===== src/rtl/cdb_arbiter_pkg.sv =====
// Shared CDB constants used by the arbiter, register file and reservation stations.
package cdb_arbiter_pkg;
    localparam int CDB_N_REQ   = 4;
    localparam int CDB_LABEL_W = 5;
    localparam int CDB_DATA_W  = 32;

    // Label 0 means "no producer"; such results are consumed but never broadcast.
    localparam logic [CDB_LABEL_W-1:0] NULL_LABEL = '0;
endpackage


===== src/rtl/cdb_arbiter_if.sv =====
// Result-port and broadcast bundle between functional units and the CDB arbiter.
interface cdb_arbiter_if
    import cdb_arbiter_pkg::*;
#(
    parameter int N_REQ   = CDB_N_REQ,
    parameter int LABEL_W = CDB_LABEL_W,
    parameter int DATA_W  = CDB_DATA_W
);
    logic                       flush;
    logic [N_REQ-1:0]           req_valid;
    logic [N_REQ*LABEL_W-1:0]   req_label;
    logic [N_REQ*DATA_W-1:0]    req_data;
    logic [N_REQ-1:0]           req_ready;
    logic                       bc_en;
    logic [LABEL_W-1:0]         bc_label;
    logic [DATA_W-1:0]          bc_data;

    modport master (
        output flush, req_valid, req_label, req_data,
        input  req_ready, bc_en, bc_label, bc_data
    );

    modport slave (
        input  flush, req_valid, req_label, req_data,
        output req_ready, bc_en, bc_label, bc_data
    );
endinterface


===== src/rtl/cdb_arbiter_rr.sv =====
// Combinational round-robin picker: first set request at or after ptr, wrapping.
module cdb_arbiter_rr #(
    parameter int N = 4,
    localparam int PTR_W = (N > 1) ? $clog2(N) : 1
) (
    input  logic [N-1:0]     req,
    input  logic [PTR_W-1:0] ptr,
    output logic [N-1:0]     grant
);
    logic [N-1:0]   hi_mask;
    logic [2*N-1:0] dbl;
    logic           found;

    // Lower half holds only requests at/after ptr; upper half supplies the wrap-around.
    always_comb begin
        for (int i = 0; i < N; i++) begin
            hi_mask[i] = (i >= int'(ptr));
        end
        dbl   = {req, req & hi_mask};
        grant = '0;
        found = 1'b0;
        for (int i = 0; i < N; i++) begin
            if (!found && dbl[i]) begin
                grant[i] = 1'b1;
                found    = 1'b1;
            end
        end
        for (int i = 0; i < N; i++) begin
            if (!found && dbl[N+i]) begin
                grant[i] = 1'b1;
                found    = 1'b1;
            end
        end
    end
endmodule


===== src/rtl/cdb_arbiter.sv =====
// CDB arbiter: per-port 1-entry result buffers, round-robin grant, registered broadcast.
module cdb_arbiter
    import cdb_arbiter_pkg::*;
#(
    parameter int N_REQ   = CDB_N_REQ,
    parameter int LABEL_W = CDB_LABEL_W,
    parameter int DATA_W  = CDB_DATA_W
) (
    input logic          clk,
    input logic          nRST,
    cdb_arbiter_if.slave bus
);
    localparam int PTR_W = (N_REQ > 1) ? $clog2(N_REQ) : 1;

    logic [N_REQ-1:0]   pend_p0;
    logic [LABEL_W-1:0] lab_p0 [N_REQ];
    logic [DATA_W-1:0]  dat_p0 [N_REQ];
    logic [PTR_W-1:0]   ptr;

    logic [N_REQ-1:0]   grant;
    logic [N_REQ-1:0]   ready;
    logic [N_REQ-1:0]   accept;
    logic [N_REQ-1:0]   keep;
    logic [PTR_W-1:0]   gidx;
    logic [PTR_W-1:0]   next_ptr;
    logic [LABEL_W-1:0] gnt_label;
    logic [DATA_W-1:0]  gnt_data;

    logic               vld_p1;
    logic [LABEL_W-1:0] label_p1;
    logic [DATA_W-1:0]  data_p1;

    cdb_arbiter_rr #(.N(N_REQ)) u_rr (
        .req   (pend_p0),
        .ptr   (ptr),
        .grant (grant)
    );

    // A granted buffer frees up in the same cycle, allowing back-to-back accepts.
    assign ready  = {N_REQ{nRST & ~bus.flush}} & (~pend_p0 | grant);
    assign accept = bus.req_valid & ready;

    always_comb begin
        for (int i = 0; i < N_REQ; i++) begin
            keep[i] = bus.req_label[i*LABEL_W +: LABEL_W] != LABEL_W'(NULL_LABEL);
        end
    end

    always_comb begin
        gidx      = '0;
        gnt_label = '0;
        gnt_data  = '0;
        for (int i = 0; i < N_REQ; i++) begin
            if (grant[i]) begin
                gidx      = PTR_W'(i);
                gnt_label = lab_p0[i];
                gnt_data  = dat_p0[i];
            end
        end
        next_ptr = (gidx == PTR_W'(N_REQ - 1)) ? '0 : gidx + 1'b1;
    end

    // Stage p0: buffer occupancy and rotation pointer
    always_ff @(posedge clk or negedge nRST) begin
        if (!nRST) begin
            pend_p0 <= '0;
            ptr     <= '0;
        end else begin
            for (int i = 0; i < N_REQ; i++) begin
                if (bus.flush)
                    pend_p0[i] <= 1'b0;
                else if (accept[i])
                    pend_p0[i] <= keep[i];
                else if (grant[i])
                    pend_p0[i] <= 1'b0;
            end
            if (!bus.flush && (|grant))
                ptr <= next_ptr;
        end
    end

    always_ff @(posedge clk) begin
        for (int i = 0; i < N_REQ; i++) begin
            if (accept[i] && keep[i]) begin
                lab_p0[i] <= bus.req_label[i*LABEL_W +: LABEL_W];
                dat_p0[i] <= bus.req_data[i*DATA_W +: DATA_W];
            end
        end
    end

    // Stage p1: registered broadcast, zeroed when idle or squashed
    always_ff @(posedge clk or negedge nRST) begin
        if (!nRST) begin
            vld_p1   <= 1'b0;
            label_p1 <= '0;
            data_p1  <= '0;
        end else if (bus.flush || !(|grant)) begin
            vld_p1   <= 1'b0;
            label_p1 <= '0;
            data_p1  <= '0;
        end else begin
            vld_p1   <= 1'b1;
            label_p1 <= gnt_label;
            data_p1  <= gnt_data;
        end
    end

    assign bus.req_ready = ready;
    assign bus.bc_en     = vld_p1;
    assign bus.bc_label  = label_p1;
    assign bus.bc_data   = data_p1;
endmodule


===== src/flat_wrapper.sv =====
// flat-port wrapper written by rule: the top's interface ports become plain ports
module cdb_arbiter_flat import cdb_arbiter_pkg::*;
#(
    parameter int N_REQ   = CDB_N_REQ,
    parameter int LABEL_W = CDB_LABEL_W,
    parameter int DATA_W  = CDB_DATA_W
)
  (clk, nRST, bus_flush, bus_req_valid, bus_req_label, bus_req_data, bus_req_ready, bus_bc_en, bus_bc_label, bus_bc_data);
  cdb_arbiter_if #(.N_REQ(N_REQ), .LABEL_W(LABEL_W), .DATA_W(DATA_W)) bus_i ();
  input logic clk;
  input logic nRST;
  input wire logic [$bits(bus_i.flush)-1:0] bus_flush;
  input wire logic [$bits(bus_i.req_valid)-1:0] bus_req_valid;
  input wire logic [$bits(bus_i.req_label)-1:0] bus_req_label;
  input wire logic [$bits(bus_i.req_data)-1:0] bus_req_data;
  output wire logic [$bits(bus_i.req_ready)-1:0] bus_req_ready;
  output wire logic [$bits(bus_i.bc_en)-1:0] bus_bc_en;
  output wire logic [$bits(bus_i.bc_label)-1:0] bus_bc_label;
  output wire logic [$bits(bus_i.bc_data)-1:0] bus_bc_data;
  assign bus_i.flush = bus_flush;
  assign bus_i.req_valid = bus_req_valid;
  assign bus_i.req_label = bus_req_label;
  assign bus_i.req_data = bus_req_data;
  assign bus_req_ready = bus_i.req_ready;
  assign bus_bc_en = bus_i.bc_en;
  assign bus_bc_label = bus_i.bc_label;
  assign bus_bc_data = bus_i.bc_data;
  cdb_arbiter #(.N_REQ(N_REQ), .LABEL_W(LABEL_W), .DATA_W(DATA_W)) u_core (.clk(clk), .nRST(nRST), .bus(bus_i));
endmodule

===== config.mk =====
export PLATFORM = ihp-sg13g2
export DESIGN_NAME = cdb_arbiter_flat
export DESIGN_NICKNAME = d
export VERILOG_FILES = /design/src/rtl/cdb_arbiter_pkg.sv /design/src/rtl/cdb_arbiter_if.sv /design/src/rtl/cdb_arbiter_rr.sv /design/src/rtl/cdb_arbiter.sv /design/src/flat_wrapper.sv
export SDC_FILE = /design/constraint.sdc
export NUM_CORES = 1
export LEC_CHECK = 0
export BUFFER_PORTS_ARGS = -buffer_cell sg13g2_buf_2
export CAP_MARGIN = 30
export CORE_MARGIN = 24
export CORE_UTILIZATION = 30
export CTS_CLUSTER_DIAMETER = 40
export DETAILED_ROUTE_END_ITERATION = 12
export HOLD_SLACK_MARGIN = 0.05
export PLACE_DENSITY = 0.52
export SLEW_MARGIN = 20
export SYNTH_ARGS = -nofsm -noshare
export SYNTH_HDL_FRONTEND = slang
export SYNTH_SLANG_ARGS = --single-unit

===== constraint.sdc =====
create_clock -name clk -period 1.6 [get_ports clk]
set_input_delay 0.4 -clock clk [delete_from_list [all_inputs] [get_ports clk]]
set_output_delay 0.4 -clock clk [all_outputs]
set_load 0.02 [all_outputs]

==> results.yml, run 1 <==
clocking:
  clkSinkCount: 192
  cts-root-buf: "buf_8"
  cts_tree: "done"
  path_clk_slew_ns: 0.03
  numCtsBuffers: 49
  clk_latency_ns: 0.38
  h-tree-depth: 5
  cts_buffer_depth: 3
  hold_buffers: 0
drt:
  wl_metal2_um: 18400
  drt-total-wl_um: 36100
  ant_nets: 0
  avgRoutedWirePerCell_um: 31.7
  via_per_inst: 5.18
  drc: 0
  dr.first_iter.drc_count: 236
  vias: 5910
  wl_metal4_um: 301
  wl_metal3_um: 17400
  firstDrtPassIters: 4
setup_path:
  crit_path_end: "bus_req_ready[1]"
  rrSetupSlack_ns: 0.01
  arrival_ns: 1.20
  start_kind: "register"
  worstRegToRegCells: 14
  cp-startpoint: "u_core.ptr[0]$_DFFE_PN0P_"
  reg2reg_from: "u_core.pend_p0[3]$_DFFE_PN0P_"
  cp-end-kind: "output port"
  path_max_fanout: 4
  cp_data_required_time_ns: 1.20
  worst_r2r_endpoint: "u_core.lab_p0[1][3]$_DFFE_PP_"
  crit_type: "reg2out"
placed_design:
  gp_congestion: 0.520
  io_buffers: 196
  hpwlAfterDp_um: 29000
  placed_area_um2: 18100
final_layout:
  drive_gt1_share_pct: 26.9
  nNetsFinal: 1297
  diodes: 0
  final_common_cell: "buf_2"
  layout_common_cells: "buf_2 (219), dfrbpq_1 (187), tiehi (148), mux2_1 (108), buf_1 (61)"
  design_area_um2: 20000
  area_delta_synth_final_pct: 32.2
yosys:
  avgSynthCellArea_um2: 21.9
  yosysWarnings: 1
  ys_types: 26
  synth-seq-area-share_pct: 62.3
  synth_top_area_share_pct: 62.3
  syn_area_um2: 15100
  synth_cells: 689
  synth_seq_cells: 192
  synth_top_area_cell: "dfrbpq_1"
  synth.area.top_cells: "dfrbpq_1 (62%), mux2_1 (13%), nand3b_1 (3.5%)"
power_and_ir_drop:
  p_leak_uw: 1.96
  pwr-share-seq_pct: 57.9
  p_int_uw: 11100
  switching_share_pct: 17.2
  power_density_nw_per_um2: 672
  comb_power_share_pct: 8.6
  p_switching_uw: 2310
  vdd_drop_max_mv: 12.9
  clkPwrFrac_pct: 33.6
worst_hold_path:
  hold_class: "in2reg"
timing:
  max_slew.worst_pin.slew_ns: 0.270
  hold_viol: 0
  drv_fanout: 1
  min_period_over_period_pct: 99.9
  fin_skew_ns: 0.00766
  fmax_ghz: 0.626
  rsz0062_at_grt: "true"
  setup-violations-final: 0
  hold_ws_ns: 0.184
  slew_headroom_pct: 89.2
  slew_viol_final: 0
  final.min_clock_period_ns: 1.60
global_routing:
  grt_max_degree: 17
  overflow: 0
  antenna_found_initial: 0
  grt_pass1_vias: 6598
  track_usage_pct: 6.41
  grt_pass1_wl_um: 51300
run_status:
  outcome: "complete, but fails checks"
  violations: "fanout limit"
die:
  nWellTaps: 0
  dieHeight_um: 272
  num_io_pins: 197
  die_area_um2: 74100
  start_util_pct: 30.7
  core_um2: 49100
  die_w_um: 272
  fp-row-count: 58
run:
  maxCapViolCount: 0
## worst max-delay path, cell delays in order, from the launching register on
cell and delay [ns]:
dfrbpq_2 0.20, nand2b_2 0.11, a221oi_1 0.15, buf_2 0.12, a21oi_2 0.07, buf_2 0.10, buf_8 0.08
## worst min path at each step
stage                                             start                        endpoint  slack, ns  depth (start not counted)
final                                  bus_req_data[95]  u_core.dat_p0[2][31]$_DFFE_PP_       0.18                          3
after global placement    u_core.lab_p0[0][4]$_DFFE_PP_   u_core.lab_p0[0][4]$_DFFE_PP_       0.28                          2
after CTS                              bus_req_data[79]  u_core.dat_p0[2][15]$_DFFE_PP_       0.15                          3
after floorplan           u_core.lab_p0[0][4]$_DFFE_PP_   u_core.lab_p0[0][4]$_DFFE_PP_       0.26                          2
after detailed placement  u_core.lab_p0[0][4]$_DFFE_PP_   u_core.lab_p0[0][4]$_DFFE_PP_       0.28                          2
after global routing                   bus_req_data[89]  u_core.dat_p0[2][25]$_DFFE_PP_       0.15                          3
## kinds of logic (layout without fill, tap and decap cells)
| logic type | count (synthesis) | in the layout | share of synthesized area (%) |
|---|---|---|---|
| simple gates | 193 | 193 | 11.7 |
| flops | 192 | 192 | 62.3 |
| mux | 108 | 108 | 13.0 |
| compound gates | 99 | 99 | 6.70 |
| buf+inv | 96 | 400 | 6.29 |
| other cells | 1 | 148 | 0.0481 |
## sequential cells by signal, summed over array words and instances, names as in the netlist
| register | count |
|---|---|
| u_core.bus.bc_data | 32 |
| u_core.bus.bc_en | 1 |
| u_core.bus.bc_label | 5 |
| u_core.dat_p0 | 128 |
| u_core.lab_p0 | 20 |
| u_core.pend_p0 | 4 |
| u_core.ptr | 2 |
## power groups by stage
stage               Combinational, µW  Clock, µW  Sequential [µW]
finish                           1150       4500             7760
global route                     1280       4790             7830
CTS                              1140       4570             7770
detailed placement               1110          0             7820
global placement                 1100          0             7810
floorplan                         703          0             7760
## cell usage after synthesis, drive strengths merged
| master | number |
|---|---|
| nor2 | 42 |
| nor2b | 5 |
| nand2b | 7 |
| nand2 | 47 |
| or2 | 2 |
| nor3 | 1 |
| a22oi | 39 |
| a21oi | 7 |
| and3 | 1 |
| a221oi | 3 |
| nor4 | 4 |
| a21o | 6 |
| dfrbpq | 192 |
| inv | 46 |
| tiehi | 1 |
| mux2 | 108 |
| nand3b | 42 |
| o21ai | 44 |
| nand3 | 42 |
| buf | 50 |
## metal layers
layer   vias up  share of wire, %  global-route usage, %
Metal1     3289                 -                      -
Metal2     2561                51                   14.5
Metal3       60                48                   11.4
Metal4        0              0.83                 0.0408
Metal5        -                 0                      0
## area by class of cell
cell class | instances | area, µm²
tie cells | 148 | 1070
multi-input cells | 400 | 4760
fillers | 2982 | 29200
inverters | 46 | 250
flip-flops and latches | 192 | 9410
repair buffers | 305 | 2960
clock buffers | 49 | 1500
## through the flow
step                setup TNS [ns]  util (%)  total power [µW]  instances  worst slack, ns
finish                           0      40.6             13400       1140          0.00130
global route                 -2.39      40.6             13900       1140          -0.0859
CTS                        -0.0324      40.3             13500       1133          -0.0215
detailed placement               0      36.8              8930       1068           0.0760
global placement                 0      36.8              8910       1068           0.0620
floorplan                        0         -              8460        836            0.179
## timing repair
item / CTS / global route
endpoints found under the setup margin: 4 / 86
gates resized for setup: 18 / 21
pin swaps: 6 / 12
gates cloned: 0 / 0
setup buffers: 16 / 7
(Power assumes the default switching activity.)
==> inputs of run 2 (changes only) <==
Settings changed: PLACE_DENSITY 0.52 to unset.
==> results.yml, run 2 (synthesis results as in run 1) <==
drt:
  vias: 6070
  drc: 0
  firstDrtPassIters: 4
  avgRoutedWirePerCell_um: 32.1
  via_per_inst: 5.34
  drt-total-wl_um: 36500
  ant_nets: 0
  dr.first_iter.drc_count: 253
power_and_ir_drop:
  p_switching_uw: 2320
  pwr-share-seq_pct: 57.9
  power_density_nw_per_um2: 672
  switching_share_pct: 17.3
  p_leak_uw: 1.96
  clkPwrFrac_pct: 33.5
  p_int_uw: 11100
  vdd_drop_max_mv: 12.1
  comb_power_share_pct: 8.6
die:
  fp-row-count: 58
  nWellTaps: 0
  core_um2: 49100
  start_util_pct: 30.7
  num_io_pins: 197
  die_area_um2: 74100
  dieHeight_um: 272
  die_w_um: 272
placed_design:
  gp_congestion: 0.527
  io_buffers: 196
  place_worst_setup_slack_ns: 0.0507
  hpwlAfterDp_um: 29600
final_layout:
  diodes: 0
  largest_reg_flops: 128
  nNetsFinal: 1294
  drive_gt1_share_pct: 27.1
  utilization_pct: 40.7
  final_common_cell: "buf_2"
  layout_common_cells: "buf_2 (216), dfrbpq_1 (186), tiehi (148), mux2_1 (108), buf_1 (57)"
  regMostFlops: "u_core.dat_p0"
  area_delta_synth_final_pct: 32.4
global_routing:
  grt_max_degree: 17
  overflow: 0
  grt_pass1_vias: 6736
  track_usage_pct: 6.50
  antenna_found_initial: 0
  grt_pass1_wl_um: 52400
setup_path:
  start_kind: "register"
  path_max_fanout: 5
  path_buf_inv: 1
  crit_type: "reg2out"
  cp_top_family: "compound AO/OA/AOI/OAI gates"
  cp_cell_sequence: "nand2b_2 > a221oi_1 > a21oi_2 > buf_8"
  arrival_ns: 1.13
  cp_data_required_time_ns: 1.20
  slowest_delay_ns: 0.21
  cp-end-kind: "output port"
  critPathSlowestCell: "a221oi_1"
timing:
  max_slew.worst_pin.slew_ns: 0.250
  setup_ws_ns: 0.0738
  drv_fanout: 1
  finalSetupTns_ns: 0
  setup-violations-final: 0
  slew_viol_final: 0
  hold_viol: 0
  fin_skew_ns: 0.0110
  rsz0062_at_grt: "true"
  fmax_ghz: 0.655
  hold_ws_ns: 0.188
  slew_headroom_pct: 90.0
  min_period_over_period_pct: 95.4
  final.min_clock_period_ns: 1.53
clocking:
  clk_latency_ns: 0.37
  h-tree-depth: 5
  clkSinkCount: 192
  numCtsBuffers: 49
  cts_buffer_depth: 3
  cts_tree: "done"
  hold_buffers: 0
  path_clk_slew_ns: 0.03
  cts-root-buf: "buf_8"
run_status:
  violations: "fanout limit"
  outcome: "complete, but fails checks"
run:
  maxCapViolCount: 0
worst_hold_path:
  hold_class: "in2reg"
-- run 2: changes by cell type in the layout (fill, tap and decap cells not counted), sizes merged --
cell | before | now
buf | 354 | 351
-- run 2: area by class of cell --
type	instances	area, µm²
timing repair buffer	302	2980
tie	148	1070
sequential	192	9420
inverter	46	252
clock buffer	49	1500
fill	2997	29200
multi-input combinational	400	4760
-- run 2: path summary, 6_finish.rpt --
kind	from	to	slack, ns	depth (start not counted)
worst min register to register	u_core.lab_p0[0][2]$_DFFE_PP_	u_core.lab_p0[0][2]$_DFFE_PP_	0.28	2
min in group asynchronous	nRST	u_core.bus.bc_label[4]$_DFF_PN0_	0.28	1
worst min-delay path	bus_req_data[67]	u_core.dat_p0[2][3]$_DFFE_PP_	0.19	3
worst max register to register	u_core.pend_p0[3]$_DFFE_PN0P_	u_core.dat_p0[1][5]$_DFFE_PP_	0.11	9
worst max-delay path	u_core.ptr[0]$_DFFE_PN0P_	bus_req_ready[1]	0.07	4
max in group asynchronous	nRST	u_core.bus.bc_data[20]$_DFF_PN0_	0.48	5
-- run 2: through the flow --
step / total power, µW / cell area (µm²) / cells
3_3_place_gp: 8910 / 18200 / 1071
4_1_cts: 13500 / 19800 / 1125
5_1_grt: 13900 / 20000 / 1137
2_1_floorplan: 8460 / 16200 / 836
3_5_place_dp: 8960 / 18200 / 1072
6_report: 13400 / 20000 / 1137
-- run 2: power by group through the flow --
stage	Clock (µW)	Sequential, µW	Combinational [µW]
detailed placement	0	7830	1130
global placement	0	7810	1100
finish	4500	7770	1160
CTS	4550	7780	1150
floorplan	0	7760	703
global route	4780	7830	1300
-- run 2: worst register-to-register path, delay by kind of cell (launching register included) --
| family | cells | stage delay, ns |
|---|---|---|
| buffers and inverters | 4 | 0.46 |
| AOI/OAI and AO/OA | 2 | 0.25 |
| muxes | 1 | 0.17 |
| DFF | 1 | 0.21 |
| and+or+nand+nor | 2 | 0.28 |
-- run 2: timing repair --
action,CTS,global route
resized for setup,10,14
endpoints found under the setup margin,4,31
pin swaps,4,6
setup buffers,4,13
-- run 2: per-layer routing --
metal,routed length [µm],track usage [%],share of wire (%)
Metal2,18300,14.8,50
Metal4,533,0.0350,1.5
Metal5,0,0,0
Metal3,17700,11.5,48
==> inputs of run 3 (changes only) <==
Settings changed: CORE_UTILIZATION 30 to 54, PLACE_DENSITY set to 0.81.
Clock period 1.6 ns to 1.5 ns, I/O delays scaled along.
==> results.yml, run 3 (synthesis results as in run 1) <==
run_status:
  outcome: "complete, but fails checks"
  violations: "fanout limit, setup timing"
setup_path:
  path_buf_inv: 3
  cp_cell_sequence: "buf_1 > inv_1 > a221oi_1 > a21oi_2 > buf_8"
  slowest_delay_ns: 0.22
  arrival_ns: 1.13
  cp_data_required_time_ns: 1.12
  path_max_fanout: 7
  worst_r2r_endpoint: "u_core.dat_p0[0][15]$_DFFE_PP_"
  worstRegToRegCells: 11
  start_kind: "register"
  crit_type: "reg2out"
  cp-end-kind: "output port"
  cp-startpoint: "u_core.ptr[1]$_DFFE_PN0P_"
  cp_top_family: "compound AO/OA/AOI/OAI gates"
  rrSetupSlack_ns: 0.06
  reg2reg_from: "u_core.pend_p0[1]$_DFFE_PN0P_"
  critPathSlowestCell: "dfrbpq_2"
placed_design:
  hpwlAfterDp_um: 26500
  place_worst_setup_slack_ns: -0.0697
  gp_congestion: 0.549
  io_buffers: 196
  placed_area_um2: 18100
  numPlacedInstances: 1070
timing:
  fmax_ghz: 0.666
  min_period_over_period_pct: 100
  setup-violations-final: 1
  finalSetupTns_ns: -0.00240
  max_slew.worst_pin.slew_ns: 0.252
  slew_viol_final: 0
  setup_ws_ns: -0.00240
  hold_viol: 0
  rsz0062_at_grt: "true"
  slew_headroom_pct: 90.0
  drv_fanout: 1
  hold_ws_ns: 0.160
  final.min_clock_period_ns: 1.50
  fin_skew_ns: 0.0112
power_and_ir_drop:
  power_density_nw_per_um2: 709
  switching_share_pct: 16.7
  p_int_uw: 11900
  p_switching_uw: 2380
  clkPwrFrac_pct: 32.9
  pwr-share-seq_pct: 58.3
  comb_power_share_pct: 8.9
  p_leak_uw: 0.606
  vdd_drop_max_mv: 8.99
final_layout:
  final_common_cell: "buf_2"
  fill_cells: 1122
  regMostFlops: "u_core.dat_p0"
  layout_common_cells: "buf_2 (218), dfrbpq_1 (187), tiehi (148), mux2_1 (108), buf_1 (57)"
  design_area_um2: 20100
  area_delta_synth_final_pct: 33.2
  drive_gt1_share_pct: 28.0
  nNetsFinal: 1305
  largest_reg_flops: 128
  fin_cells: 1148
  diodes: 0
clocking:
  cts_tree: "done"
  clkSinkCount: 192
  clk_latency_ns: 0.38
  cts-root-buf: "buf_8"
  h-tree-depth: 5
  numCtsBuffers: 49
  cts_buffer_depth: 3
  path_clk_slew_ns: 0.03
worst_hold_path:
  hold_class: "in2reg"
  hold-path-cell-count: 3
  min_to: "u_core.dat_p0[2][28]$_DFFE_PP_"
  min-delay-start: "bus_req_data[92]"
drt:
  vias: 6211
  ant_nets: 0
  drt-total-wl_um: 33700
  avgRoutedWirePerCell_um: 29.3
  drc: 0
  dr.first_iter.drc_count: 325
  via_per_inst: 5.41
  firstDrtPassIters: 4
die:
  nWellTaps: 0
  die_area_um2: 46300
  fp-row-count: 43
  start_util_pct: 55.6
  die_w_um: 215
  core_um2: 27200
  num_io_pins: 197
  dieHeight_um: 215
global_routing:
  grt_use_metal2_pct: 23.6
  overflow: 0
  antenna_found_initial: 0
  grtUsagemetal4_pct: 0.270
  track_usage_pct: 9.69
  grt_max_degree: 17
  busiest_layer: "Metal2"
  metal3_usage_pct: 15.7
  grt_pass1_wl_um: 49300
  grt_pass1_vias: 6687
run:
  maxCapViolCount: 0
==> run 3: area by class of cell <==
| class | count | area, µm² | area share (%) |
|---|---|---|---|
| timing repair buffer | 313 | 3090 | 15.4 |
| multi-input combinational | 400 | 4770 | 23.7 |
| sequential | 192 | 9410 | 46.8 |
| tie | 148 | 1070 | 5.34 |
| inverter | 46 | 252 | 1.25 |
| clock buffer | 49 | 1500 | 7.48 |
==> run 3: per-layer routing <==
layer / vias up / wire length [µm]
Metal1: 3306 / -
Metal2: 2728 / 17400
Metal3: 177 / 15000
Metal4: 0 / 1330
Metal5: - / 0
==> run 3: stage by stage <==
| stage | power (µW) | utilization, % |
|---|---|---|
| after global placement | 9450 | 66.8 |
| after global routing | 14700 | 74.0 |
| final | 14200 | 74.0 |
| after floorplan | 9030 | - |
| after detailed placement | 9520 | 66.8 |
| after CTS | 14300 | 73.4 |
==> run 3: how the worst max path moves through the flow <==
stage                                           to  slack [ns]  cells after the start
floorplan           u_core.dat_p0[1][26]$_DFFE_PP_        0.10                      8
global placement    u_core.dat_p0[2][28]$_DFFE_PP_       -0.04                      7
detailed placement  u_core.dat_p0[2][26]$_DFFE_PP_       -0.07                      7
CTS                               bus_req_ready[1]       -0.01                      5
global route         u_core.dat_p0[2][0]$_DFFE_PP_       -0.08                     10
finish                            bus_req_ready[1]      -0.002                      5
==> run 3: power by group through the flow <==
stage	Clock (µW)	Combinational, µW	Sequential, µW
global route	4940	1380	8360
detailed placement	0	1170	8350
global placement	0	1130	8320
floorplan	0	750	8280
CTS	4720	1240	8300
finish	4680	1260	8300
==> run 3: tightest hold or removal path: cells and delay by family <==
family	cells	cell delay, ns
AOI/OAI and AO/OA	1	0.04
buffers and inverters	1	0.06
and+or+nand+nor	1	0.03
==> run 3: repair_timing <==
action | in CTS | in global routing
hold endpoints to repair | 0 | 0
gates resized for setup | 19 | 28
endpoints found under the setup margin | 45 | 114
setup buffers | 25 | 8
hold buffers | 0 | 0
pin swaps | 10 | 10
gates cloned | 0 | 0
